## config.mk

```make
export PLATFORM = ihp-sg13g2
export DESIGN_NAME = morse_decoder
export DESIGN_NICKNAME = d
export VERILOG_FILES = /design/src/rtl/morse_decoder.sv
export SDC_FILE = /design/constraint.sdc
export NUM_CORES = 1
export LEC_CHECK = 0
export BUFFER_PORTS_ARGS = -buffer_cell sg13g2_buf_2
export CORE_MARGIN = 20
export CORE_UTILIZATION = 55
export CTS_CLUSTER_SIZE = 8
export DETAILED_ROUTE_END_ITERATION = 8
export GPL_TIMING_DRIVEN = 0
export HOLD_SLACK_MARGIN = 0.12
export MAX_ROUTING_LAYER = Metal4
export PLACE_DENSITY = 0.78
export SLEW_MARGIN = 20
export SYNTH_ARGS = -nofsm -noshare
export SYNTH_HDL_FRONTEND = slang
export SYNTH_SLANG_ARGS = --single-unit
```

## constraint.sdc

```tcl
create_clock -name clk -period 1.2 [get_ports clk]
set_input_delay 0.06 -clock clk [delete_from_list [all_inputs] [get_ports clk]]
set_output_delay 0.06 -clock clk [all_outputs]
set_load 0.1 [all_outputs]
```

## src/rtl/morse_decoder.sv

```systemverilog
// Serial International Morse receiver: classifies unit-timed mark/space runs
// into dots and dashes and decodes each character to ASCII on a valid/ready register.
module morse_decoder (
    input  logic       clk,
    input  logic       rst_n,
    input  logic       bit_en,
    input  logic       key_in,
    output logic [7:0] ascii_out,
    output logic       out_valid,
    input  logic       out_ready,
    output logic       err,
    output logic       ovf
);

    typedef enum logic [1:0] {IDLE, MARK, GAP, WORD} state_t;

    state_t     state;
    logic [2:0] mark_cnt;
    logic [2:0] gap_cnt;
    logic [2:0] len;
    logic [4:0] pat;
    logic       bad;

    logic [7:0] dec_char;
    logic       can_load;
    logic       elem_ok;

    // Keyed on {len, pat}; pat holds the first element in its highest used bit, 1 = dash.
    function automatic logic [7:0] decode(input logic [2:0] n, input logic [4:0] p);
        case ({n, p})
            {3'd2, 5'b00001}: decode = 8'h41; // A
            {3'd4, 5'b01000}: decode = 8'h42; // B
            {3'd4, 5'b01010}: decode = 8'h43; // C
            {3'd3, 5'b00100}: decode = 8'h44; // D
            {3'd1, 5'b00000}: decode = 8'h45; // E
            {3'd4, 5'b00010}: decode = 8'h46; // F
            {3'd3, 5'b00110}: decode = 8'h47; // G
            {3'd4, 5'b00000}: decode = 8'h48; // H
            {3'd2, 5'b00000}: decode = 8'h49; // I
            {3'd4, 5'b00111}: decode = 8'h4A; // J
            {3'd3, 5'b00101}: decode = 8'h4B; // K
            {3'd4, 5'b00100}: decode = 8'h4C; // L
            {3'd2, 5'b00011}: decode = 8'h4D; // M
            {3'd2, 5'b00010}: decode = 8'h4E; // N
            {3'd3, 5'b00111}: decode = 8'h4F; // O
            {3'd4, 5'b00110}: decode = 8'h50; // P
            {3'd4, 5'b01101}: decode = 8'h51; // Q
            {3'd3, 5'b00010}: decode = 8'h52; // R
            {3'd3, 5'b00000}: decode = 8'h53; // S
            {3'd1, 5'b00001}: decode = 8'h54; // T
            {3'd3, 5'b00001}: decode = 8'h55; // U
            {3'd4, 5'b00001}: decode = 8'h56; // V
            {3'd3, 5'b00011}: decode = 8'h57; // W
            {3'd4, 5'b01001}: decode = 8'h58; // X
            {3'd4, 5'b01011}: decode = 8'h59; // Y
            {3'd4, 5'b01100}: decode = 8'h5A; // Z
            {3'd5, 5'b11111}: decode = 8'h30;
            {3'd5, 5'b01111}: decode = 8'h31;
            {3'd5, 5'b00111}: decode = 8'h32;
            {3'd5, 5'b00011}: decode = 8'h33;
            {3'd5, 5'b00001}: decode = 8'h34;
            {3'd5, 5'b00000}: decode = 8'h35;
            {3'd5, 5'b10000}: decode = 8'h36;
            {3'd5, 5'b11000}: decode = 8'h37;
            {3'd5, 5'b11100}: decode = 8'h38;
            {3'd5, 5'b11110}: decode = 8'h39;
            default:          decode = 8'h00;
        endcase
    endfunction

    assign dec_char = decode(len, pat);
    assign can_load = !out_valid || out_ready;
    assign elem_ok  = (mark_cnt == 3'd1) || (mark_cnt == 3'd3);

    always_ff @(posedge clk or negedge rst_n) begin
        if (!rst_n) begin
            state     <= IDLE;
            mark_cnt  <= 3'd0;
            gap_cnt   <= 3'd0;
            len       <= 3'd0;
            pat       <= 5'd0;
            bad       <= 1'b0;
            ascii_out <= 8'h00;
            out_valid <= 1'b0;
            err       <= 1'b0;
            ovf       <= 1'b0;
        end else begin
            err <= 1'b0;
            ovf <= 1'b0;
            // A load later in this block overrides the handshake clear.
            if (out_valid && out_ready)
                out_valid <= 1'b0;
            if (bit_en) begin
                case (state)
                    IDLE: begin
                        if (key_in) begin
                            len      <= 3'd0;
                            pat      <= 5'd0;
                            bad      <= 1'b0;
                            mark_cnt <= 3'd1;
                            state    <= MARK;
                        end
                    end
                    MARK: begin
                        if (key_in) begin
                            if (mark_cnt != 3'd7)
                                mark_cnt <= mark_cnt + 3'd1;
                        end else begin
                            if (len == 3'd5 || !elem_ok) begin
                                bad <= 1'b1;
                            end else begin
                                pat <= {pat[3:0], (mark_cnt == 3'd3)};
                                len <= len + 3'd1;
                            end
                            gap_cnt <= 3'd1;
                            state   <= GAP;
                        end
                    end
                    GAP: begin
                        if (key_in) begin
                            mark_cnt <= 3'd1;
                            state    <= MARK;
                        end else begin
                            gap_cnt <= gap_cnt + 3'd1;
                            if (gap_cnt == 3'd2) begin
                                state <= WORD;
                                if (bad || dec_char == 8'h00) begin
                                    err <= 1'b1;
                                end else if (can_load) begin
                                    ascii_out <= dec_char;
                                    out_valid <= 1'b1;
                                end else begin
                                    ovf <= 1'b1;
                                end
                            end
                        end
                    end
                    WORD: begin
                        if (key_in) begin
                            len      <= 3'd0;
                            pat      <= 5'd0;
                            bad      <= 1'b0;
                            mark_cnt <= 3'd1;
                            state    <= MARK;
                        end else begin
                            gap_cnt <= gap_cnt + 3'd1;
                            if (gap_cnt == 3'd6) begin
                                state <= IDLE;
                                if (can_load) begin
                                    ascii_out <= 8'h20;
                                    out_valid <= 1'b1;
                                end else begin
                                    ovf <= 1'b1;
                                end
                            end
                        end
                    end
                    default: state <= IDLE;
                endcase
            end
        end
    end

endmodule

```

==> results of run 1 <==
per-stage QoR:
step           total power, mW  TNS [ns]  hold WS, ns
2_1_floorplan             2.44    -0.383        0.157
3_3_place_gp              2.64     -2.89        0.280
3_5_place_dp              2.70     -7.25        0.280
4_1_cts                   3.53     -2.48        0.123
5_1_grt                   3.91     -4.58        0.145
6_report                  3.78     -3.61        0.137
worst max-delay path, delay by kind of cell, from the launching register on:
| kind | cells | cell delay, ns |
|---|---|---|
| AO/OA/AOI/OAI | 2 | 0.34 |
| multiplexers | 1 | 0.16 |
| flip-flops | 1 | 0.21 |
| AND/OR/NAND/NOR | 2 | 0.34 |
| buffers and inverters | 3 | 0.33 |
layout make-up:
type,instances,area (um2),share of cell area
clock inverters,1,5.44,0.00111
clock buffers,7,87.1,0.0178
inverters,17,96.2,0.0196
repair buffers,88,1070,0.218
tie cells,1,7.26,0.00148
multi-input cells,195,2070,0.423
plain buffers,16,227,0.0463
flip-flops and latches,27,1340,0.273
cell usage after synthesis:
| master | instances |
|---|---|
| dfrbpq_1 | 27 |
| nand2_1 | 19 |
| nor2_1 | 18 |
| nor2b_1 | 18 |
| o21ai_1 | 18 |
| a21oi_1 | 17 |
| a22oi_1 | 15 |
| inv_1 | 15 |
| nand2b_1 | 13 |
| nand3_1 | 10 |
| nor3_1 | 10 |
| mux2_1 | 8 |
| buf_8 | 7 |
| nand4_1 | 7 |
| a21o_1 | 5 |
| a221oi_1 | 5 |
| buf_1 | 5 |
| nor4_1 | 5 |
| and2_1 | 4 |
| and4_1 | 4 |
| buf_4 | 4 |
| and3_1 | 3 |
| buf_2 | 3 |
| nand3b_1 | 3 |
| or2_1 | 3 |
| inv_2 | 2 |
| nand2b_2 | 2 |
| nor2b_2 | 2 |
| or4_1 | 2 |
| xnor2_1 | 2 |
| nor4_2 | 1 |
| or3_1 | 1 |
| tielo | 1 |
state kept, by name, indices dropped and copies added, names as in the netlist, 2 cells and up:
name       count
len            3
mark_cnt       3
gap_cnt        3
state          2
ascii_out      7
pat            5
logic make-up (layout without fill, tap and decap cells):
family | count (synthesis) | in the layout
AOI/OAI and AO/OA | 60 | 60
and+or+nand+nor | 125 | 125
xor gates and xnor gates | 2 | 2
other | 1 | 1
buffers and inverters | 36 | 129
DFF | 27 | 27
muxes | 8 | 8
report_power, final:
part	internal, mW	switching, mW	total, mW
logic	0.878	0.936	1.81
clock network	0.176	0.209	0.385
registers	1.47	0.114	1.58
total	2.52	1.26	3.78
placed cells by master (no fill, tap or decap), drive strengths merged:
master	Yosys	routed
buf	19	110
dfrbpq	27	27
nor2b	20	20
nand2	19	19
o21ai	18	18
inv	17	18
nor2	18	18
a21oi	17	17
a22oi	15	15
nand2b	15	15
nand3	10	10
nor3	10	10
mux2	8	8
nand4	7	7
nor4	6	6
a221oi	5	5
a21o	5	5
and4	4	4
and2	4	4
nand3b	3	3
and3	3	3
or2	3	3
or4	2	2
xnor2	2	2
or3	1	1
tielo	1	1
dlygate4sd3	0	1
worst max path at each step:
stage                              end  slack (ns)
final                     ascii_out[4]       -0.31
after floorplan           ascii_out[5]       -0.05
after global placement    ascii_out[1]       -0.32
after global routing      ascii_out[6]       -0.36
after CTS                 ascii_out[4]       -0.24
after detailed placement  ascii_out[0]       -0.57
metal layers:
| metal | vias up | share of wire | GRT usage |
|---|---|---|---|
| Metal1 | 1123 | - | - |
| Metal2 | 1143 | 0.42 | 0.228 |
| Metal3 | 256 | 0.42 | 0.137 |
| Metal4 | 0 | 0.15 | 0.0189 |
| Metal5 | - | 0 | - |
repair_timing:
action                     4_1_cts  5_1_grt
setup endpoints to repair       18       19
hold endpoints to repair         1        0
hold buffers                     1        0
gates cloned                     0        0
pin swaps                       17       13
gates resized for setup         65       12
setup buffers                   50        7
==> out/results.tsv, run 1 <==
metric	value	unit
Post-Synthesis Cells	259	
dpl hpwl	5650	um
main combinational cell family by area after synthesis	simple AND/OR/NAND/NOR gates	
slew margin rel.	0.884	
Simple-Gate Fraction of Synth Area	0.320	
sequential-to-total area share from yosys stat	0.359	
post-synthesis mux area share	0.0394	
die width	122	um
Hold Path Cell Cnt	4	
vias in the first global route	2370	
drt first pass iters	4	
worst-path fanout max	7	
Metal3 wire length	4340	um
Antenna Cells	0	
Vias/cell	7.16	
max incr delay on CP	0.22	ns
Achievable Freq	664	MHz
Clock Skews	0.0118	ns
CTS Buffer Depth	2	
Max IR drop VDD	10.7	mV
RSZ-0062 raised after global routing	yes	
port buffer count	12	
grt total ovfl	0	
wire per inst	29.1	um
Clk Latency, worst-skew pair	0.20	ns
unique cell type count in the Yosys netlist	33	
routed wire length	10200	um
die height	122	um
dpl cells	291	
RR Endpoint	ascii_out[4]	
crit path DAT	1.58	ns
worst hold path type	in2reg	
kind of critical path	reg2reg	
Initial Util	0.597	
Place WS	-0.572	ns
failing checks	setup timing	
Yosys top cell area share	0.359	
Metal4 wire len	1580	um
Hold Crit Start	out_ready	
Critical Path, Cell by Cell	buf_8 -> inv_1 -> and3_1 -> a221oi_1 -> nand4_1 -> o21ai_1 -> buf_4 -> mux2_1	
final hold vios	0	
DP Area	3940	um2
CTS tree	built	
Final Wtd Congestion	0.628	
Tot GR Track Use	0.129	
Worst Max-Slew Pin Slew	0.290	ns
number of setup violations in the final report	17	
reg-to-reg critical path startpoint	pat[0]	
startpoint type of the worst setup path	flip-flop	
cell taking the most area after synthesis	dfrbpq_1	
P_leak	131	nW
critical path required time	1.28	ns
Power Density	771	nW/um2
CTS Buf Count	5	
Final Cycle Share	1.25	
fin util	0.795	
H-tree levels	2	
crit end category	flip-flop	
Compound-Gate Fraction of Synth Area	0.167	
Slowest-stage cell, CP	nand4_1	
DRT Metal2 WL	4310	um
# DRC	0	
via count	2522	
Final min period	1.51	ns
Sink Count	27	
xor/xnor share of the synthesized area	0.00789	
Synth Register Bits	27	
Die ar.	14800	um2
post-route cell area	4900	um2
Synth area leaders	dfrbpq_1 36%, buf_8 4.5%, nor2b_1 4.4%	
final setup margin	-0.306	ns
core area	6170	um2
CTS root buffer	buf_4	
Mapped Nets	264	
nets@finish	356	
MaxCap Viol Count	0	
first-pass GRT wire length	15400	um
largest net degree at the start of global routing	9	
initial antenna violation count	0	
max-fanout violation count	0	
synthesized cell area	3680	um2
Critical path origin	pat[0]	
area grow syn2layout	33.2	%
Fillers	215	
Boundary Pins	16	
tap cells	0	
status	finished, violations left	
worst r2r path cells	8	
Ys Warns	1	
fin. max-slew vios	0	
R2R Setup Slk	-0.31	ns
num rows	20	
Post-Layout Cell Count	352	
Avg Cell Area, Syn	14.2	um2
Clock Pin Slew Worst Setup and Hold Paths	0.05	ns
Hold Path Sink	ovf	
ANT nets after route	0	
First DRT Iteration DRCs	265	
share of cells above drive strength 1	0.247	
Power figures use the tool's default switching activity.
==> inputs of run 2 (changes only) <==
--- a/config.mk
+++ b/config.mk
@@ -6,14 +6,16 @@
 export NUM_CORES = 1
 export LEC_CHECK = 0
 export BUFFER_PORTS_ARGS = -buffer_cell sg13g2_buf_2
+export CELL_PAD_IN_SITES_DETAIL_PLACEMENT = 1
+export CELL_PAD_IN_SITES_GLOBAL_PLACEMENT = 2
 export CORE_MARGIN = 20
-export CORE_UTILIZATION = 55
+export CORE_UTILIZATION = 36
 export CTS_CLUSTER_SIZE = 8
 export DETAILED_ROUTE_END_ITERATION = 8
 export GPL_TIMING_DRIVEN = 0
 export HOLD_SLACK_MARGIN = 0.12
 export MAX_ROUTING_LAYER = Metal4
-export PLACE_DENSITY = 0.78
+export PLACE_DENSITY_LB_ADDON = 0.1
 export SLEW_MARGIN = 20
 export SYNTH_ARGS = -nofsm -noshare
 export SYNTH_HDL_FRONTEND = slang
==> constraint.sdc (replaced) <==
create_clock -name clk -period 1.2 [get_ports clk]
set_input_delay 0.06 -clock clk [delete_from_list [all_inputs] [get_ports clk]]
set_output_delay 0.06 -clock clk [all_outputs]
set_load 0.02 [all_outputs]
==> out/results.tsv, run 2 (synthesized netlist as in run 1, its figures left out) <==
metric	value	unit
Clock Skews	0.00798	ns
core area	9910	um2
P_int	2.49	mW
routed wire length	10700	um
Die ar.	19900	um2
MaxCap Viol Count	0	
failing checks	setup timing	
Place WS	-0.729	ns
Clk Latency, worst-skew pair	0.20	ns
Initial Util	0.372	
Hold Path Sink	bad	
crit path DAT	1.68	ns
CTS Buf Count	5	
startpoint type of the worst setup path	flip-flop	
Hold Path Cell Cnt	4	
CTS Buffer Depth	2	
CTS tree	built	
Largest regs	ascii_out (7), pat (5)	
max-fanout violation count	0	
First DRT Iteration DRCs	227	
Top cell by count, worst path	buf_1	
P_sw	1.15	mW
die width	141	um
first-pass GRT wire length	15500	um
drt first pass iters	4	
P_leak	308	nW
CP bufs+invs	5	
worst hold path type	in2reg	
die height	141	um
sw frac	0.315	
Critical Path, Cell by Cell	buf_8 -> buf_16 -> or2_1 -> buf_1 -> nor4_1 -> a22oi_1 -> nand4_1 -> buf_1 -> o21ai_1 -> buf_1 -> o21ai_1	
grt total ovfl	0	
hold_ws	0.136	ns
dpl hpwl	6720	um
Power Density	736	nW/um2
Largest Register	ascii_out	
worst r2r path cells	11	
fin. max-slew vios	0	
Final Cycle Share	1.35	
via count	2382	
Max IR drop VDD	4.91	mV
Worst Max-Slew Pin Slew	0.252	ns
max incr delay on CP	0.21	ns
vias in the first global route	2292	
Boundary Pins	16	
Fillers	714	
Clk pwr share	0.108	
Tot GR Track Use	0.0967	
Final Wtd Congestion	0.580	
critical path required time	1.27	ns
area grow syn2layout	34.3	%
reg-to-reg critical path startpoint	len[0]	
most common cell after layout, fill and taps aside	buf_1	
worst-path fanout max	8	
number of setup violations in the final report	17	
RR Endpoint	out_valid	
status	finished, violations left	
H-tree levels	2	
Slowest-stage cell, CP	nor4_1	
# DRC	0	
kind of critical path	reg2reg	
port buffer count	12	
R2R Setup Slk	-0.41	ns
commonest non-fill, non-tap cells in the layout	60 x buf_1, 26 x buf_2, 19 x dfrbpq_1, 18 x o21ai_1, 17 x nor2_1	
slew margin rel.	0.900	
nets@finish	361	
Sink Count	27	
Hold Crit Start	key_in	
initial antenna violation count	0	
CTS root buffer	buf_4	
crit end category	flip-flop	
max reg flops	7	
final hold vios	0	
Pwr Total	3.64	mW
largest net degree at the start of global routing	9	
Logic pwr share	0.460	
Achievable Freq	619	MHz
final setup margin	-0.414	ns
ANT nets after route	0	
Vias/cell	6.67	
Antenna Cells	0	
RSZ-0062 raised after global routing	yes	
Final min period	1.61	ns
num rows	26	
Crit path max-delay family	simple AND/OR/NAND/NOR gates	
tap cells	0	
wire per inst	29.9	um
Flop pwr share	0.433	
Clock Pin Slew Worst Setup and Hold Paths	0.06	ns
share of cells above drive strength 1	0.238	
run 2: layout make-up:
type,count,area [um2],area share
tie cells,1,7.26,0.00147
clock inverters,1,5.44,0.00110
multi-input cells,195,2060,0.417
plain buffers,17,272,0.0550
flip-flops and latches,27,1340,0.270
repair buffers,92,1080,0.218
clock buffers,7,87.1,0.0176
inverters,17,96.2,0.0194
run 2: how the worst max path moves through the flow:
stage	from	end	slack, ns	cells after the start
floorplan	len[2]	ascii_out[5]	-0.05	8
global placement	pat[0]	ascii_out[2]	-0.42	7
detailed placement	pat[1]	ascii_out[2]	-0.73	10
CTS	len[2]	ascii_out[2]	-0.31	10
global route	pat[0]	ascii_out[4]	-0.47	8
finish	len[0]	out_valid	-0.41	11
run 2: layer usage:
| metal | up-vias | global-route usage | routed length (um) |
|---|---|---|---|
| Metal4 | 0 | 0.000954 | 1080 |
| Metal5 | - | - | 0 |
| Metal1 | 1127 | - | - |
| Metal3 | 146 | 0.101 | 4330 |
| Metal2 | 1109 | 0.186 | 5260 |
run 2: worst reg2reg max path: stages (launching register included):
cell      delay, ns
dfrbpq_2       0.20
buf_8          0.08
buf_16         0.07
or2_1          0.16
buf_1          0.12
nor4_1         0.21
a22oi_1        0.15
nand4_1        0.11
buf_1          0.10
o21ai_1        0.11
buf_1          0.10
o21ai_1        0.09
run 2: per-stage QoR:
stage	utilization	setup TNS, ns	instance area [um2]	std cells
after floorplan	-	-0.383	3690	259
after global placement	0.383	-4.31	3790	271
after detailed placement	0.398	-9.00	3940	291
after CTS	0.482	-3.32	4770	341
after global routing	0.499	-5.46	4940	357
final	0.499	-3.93	4940	357
run 2: power by group through the flow:
stage / Clock [mW] / Combinational, mW / Sequential [mW]
detailed placement: 0 / 1.08 / 1.60
global route: 0.434 / 1.80 / 1.59
floorplan: 0 / 0.780 / 1.58
finish: 0.392 / 1.67 / 1.57
global placement: 0 / 1.03 / 1.59
CTS: 0.408 / 1.48 / 1.57
run 2: what timing repair did:
item	4_1_cts	5_1_grt
setup endpoints to repair	19	19
pin swaps	16	13
hold buffers	2	0
endpoints found under the hold margin	3	0
gates resized for setup	60	14
setup buffers	42	20
==> inputs of run 3 (changes only) <==
--- a/config.mk
+++ b/config.mk
@@ -8,11 +8,10 @@
 export BUFFER_PORTS_ARGS = -buffer_cell sg13g2_buf_2
 export CELL_PAD_IN_SITES_DETAIL_PLACEMENT = 1
 export CELL_PAD_IN_SITES_GLOBAL_PLACEMENT = 2
-export CORE_MARGIN = 20
+export CORE_MARGIN = 18
 export CORE_UTILIZATION = 36
 export CTS_CLUSTER_SIZE = 8
 export DETAILED_ROUTE_END_ITERATION = 8
-export GPL_TIMING_DRIVEN = 0
 export HOLD_SLACK_MARGIN = 0.12
 export MAX_ROUTING_LAYER = Metal4
 export PLACE_DENSITY_LB_ADDON = 0.1
==> out/results.tsv, run 3 (synthesized netlist as in run 1, its figures left out) <==
metric	value	unit
status	finished, violations left	
failing checks	setup timing	
die height	137	um
Fillers	767	
MaxCap Viol Count	0	
worst hold path type	in2reg	
slew margin rel.	0.905	
RSZ-0062 raised after global routing	yes	
max-fanout violation count	0	
Hold Crit Start	key_in	
area grow syn2layout	26.3	%
Clock Pin Slew Worst Setup and Hold Paths	0.05	ns
number of setup violations in the final report	17	
worst-path fanout max	7	
max reg flops	7	
Worst Max-Slew Pin Slew	0.238	ns
reg-to-reg critical path startpoint	len[2]	
Post-Layout Cell Count	374	
Hold Path Cell Cnt	4	
routed wire length	8830	um
Clk pwr share	0.115	
First DRT Iteration DRCs	110	
drt first pass iters	4	
Final Wtd Congestion	0.599	
core area	9910	um2
Power Density	704	nW/um2
Flop pwr share	0.491	
dpl hpwl	7030	um
CTS Buffer Depth	2	
Place WS	-0.249	ns
# DRC	0	
most common cell after layout, fill and taps aside	buf_1	
Max IR drop VDD	5.37	mV
nets@finish	379	
final setup margin	-0.191	ns
ANT nets after route	0	
kind of critical path	reg2reg	
final hold vios	0	
H-tree levels	2	
Boundary Pins	16	
Clk Latency, worst-skew pair	0.21	ns
port buffer count	14	
hold_ws	0.158	ns
Logic pwr share	0.395	
P_leak	310	nW
fin. max-slew vios	0	
Die ar.	18800	um2
via count	2170	
sw frac	0.303	
commonest non-fill, non-tap cells in the layout	89 x buf_1, 27 x buf_2, 19 x dfrbpq_1, 18 x nor2_1, 18 x o21ai_1	
crit path DAT	1.48	ns
Sink Count	27	
Final Cycle Share	1.16	
RR Endpoint	ascii_out[5]	
worst r2r path cells	8	
startpoint type of the worst setup path	flip-flop	
crit end category	flip-flop	
CTS Buf Count	5	
R2R Setup Slk	-0.19	ns
tap cells	0	
Clock Skews	0.0115	ns
Tot GR Track Use	0.0919	
share of cells above drive strength 1	0.166	
grt total ovfl	0	
vias in the first global route	2327	
Largest Register	ascii_out	
dpl cells	354	
Initial Util	0.372	
P_int	2.28	mW
Final min period	1.39	ns
P_sw	991	uW
num rows	26	
Vias/cell	5.80	
Hold Path Sink	mark_cnt[1]	
first-pass GRT wire length	14500	um
CTS tree	built	
die width	137	um
Achievable Freq	719	MHz
initial antenna violation count	0	
largest net degree at the start of global routing	9	
critical path required time	1.29	ns
wire per inst	23.6	um
CTS root buffer	buf_4	
Antenna Cells	0	
Largest regs	ascii_out (7), pat (5)	
run 3: cell type report:
class	count	area, um2	share of cell area
clock buffer	6	79.8	0.0172
clock inverter	1	5.44	0.00117
inverter	17	96.2	0.0207
multi-input combinational	195	2000	0.431
sequential	27	1340	0.288
tie	1	7.26	0.00156
timing repair buffer	127	1120	0.240
run 3: timing repair:
action	4_1_cts	5_1_grt
pin swaps	17	2
setup buffers	10	2
resized for setup	21	4
hold buffers	3	0
hold endpoints to repair	5	0
setup endpoints to repair	17	18
run 3: power groups by stage:
stage	clock network (mW)	logic, mW	registers (mW)
2_1_floorplan	0	0.780	1.58
3_3_place_gp	0	1.16	1.60
3_5_place_dp	0	1.17	1.61
4_1_cts	0.389	1.27	1.60
5_1_grt	0.426	1.43	1.63
6_report	0.376	1.29	1.61
run 3: how the worst max path moves through the flow:
| stage | start | end | slack, ns | cells after the start |
|---|---|---|---|---|
| detailed placement | len[0] | ascii_out[5] | -0.25 | 9 |
| floorplan | len[2] | ascii_out[5] | -0.05 | 8 |
| global route | len[2] | ascii_out[5] | -0.32 | 8 |
| CTS | len[2] | ascii_out[5] | -0.17 | 8 |
| finish | len[2] | ascii_out[5] | -0.19 | 8 |
| global placement | pat[3] | ascii_out[0] | -0.24 | 8 |
run 3: stage by stage:
stage / setup TNS (ns) / utilization / instance area, um2 / total power [mW]
after floorplan: -0.383 / - / 3690 / 2.36
after global placement: -2.51 / 0.436 / 4320 / 2.76
after detailed placement: -2.65 / 0.436 / 4320 / 2.78
after CTS: -1.72 / 0.465 / 4600 / 3.26
after global routing: -3.80 / 0.469 / 4650 / 3.49
final: -2.00 / 0.469 / 4650 / 3.27
run 3: critical path: stages, from the launching register on:
cell	delay (ns)
dfrbpq_2	0.25
buf_2	0.11
nor4_2	0.05
and4_1	0.09
a221oi_1	0.14
nand4_1	0.19
o21ai_1	0.13
buf_4	0.15
mux2_1	0.16
run 3: routing by layer:
layer,share of wire,wire length (um),vias up,GRT usage
Metal1,-,-,1165,-
Metal4,0.017,153,0,0.00197
Metal3,0.44,3840,25,0.0986
Metal2,0.55,4840,980,0.173
Metal5,0,0,-,-
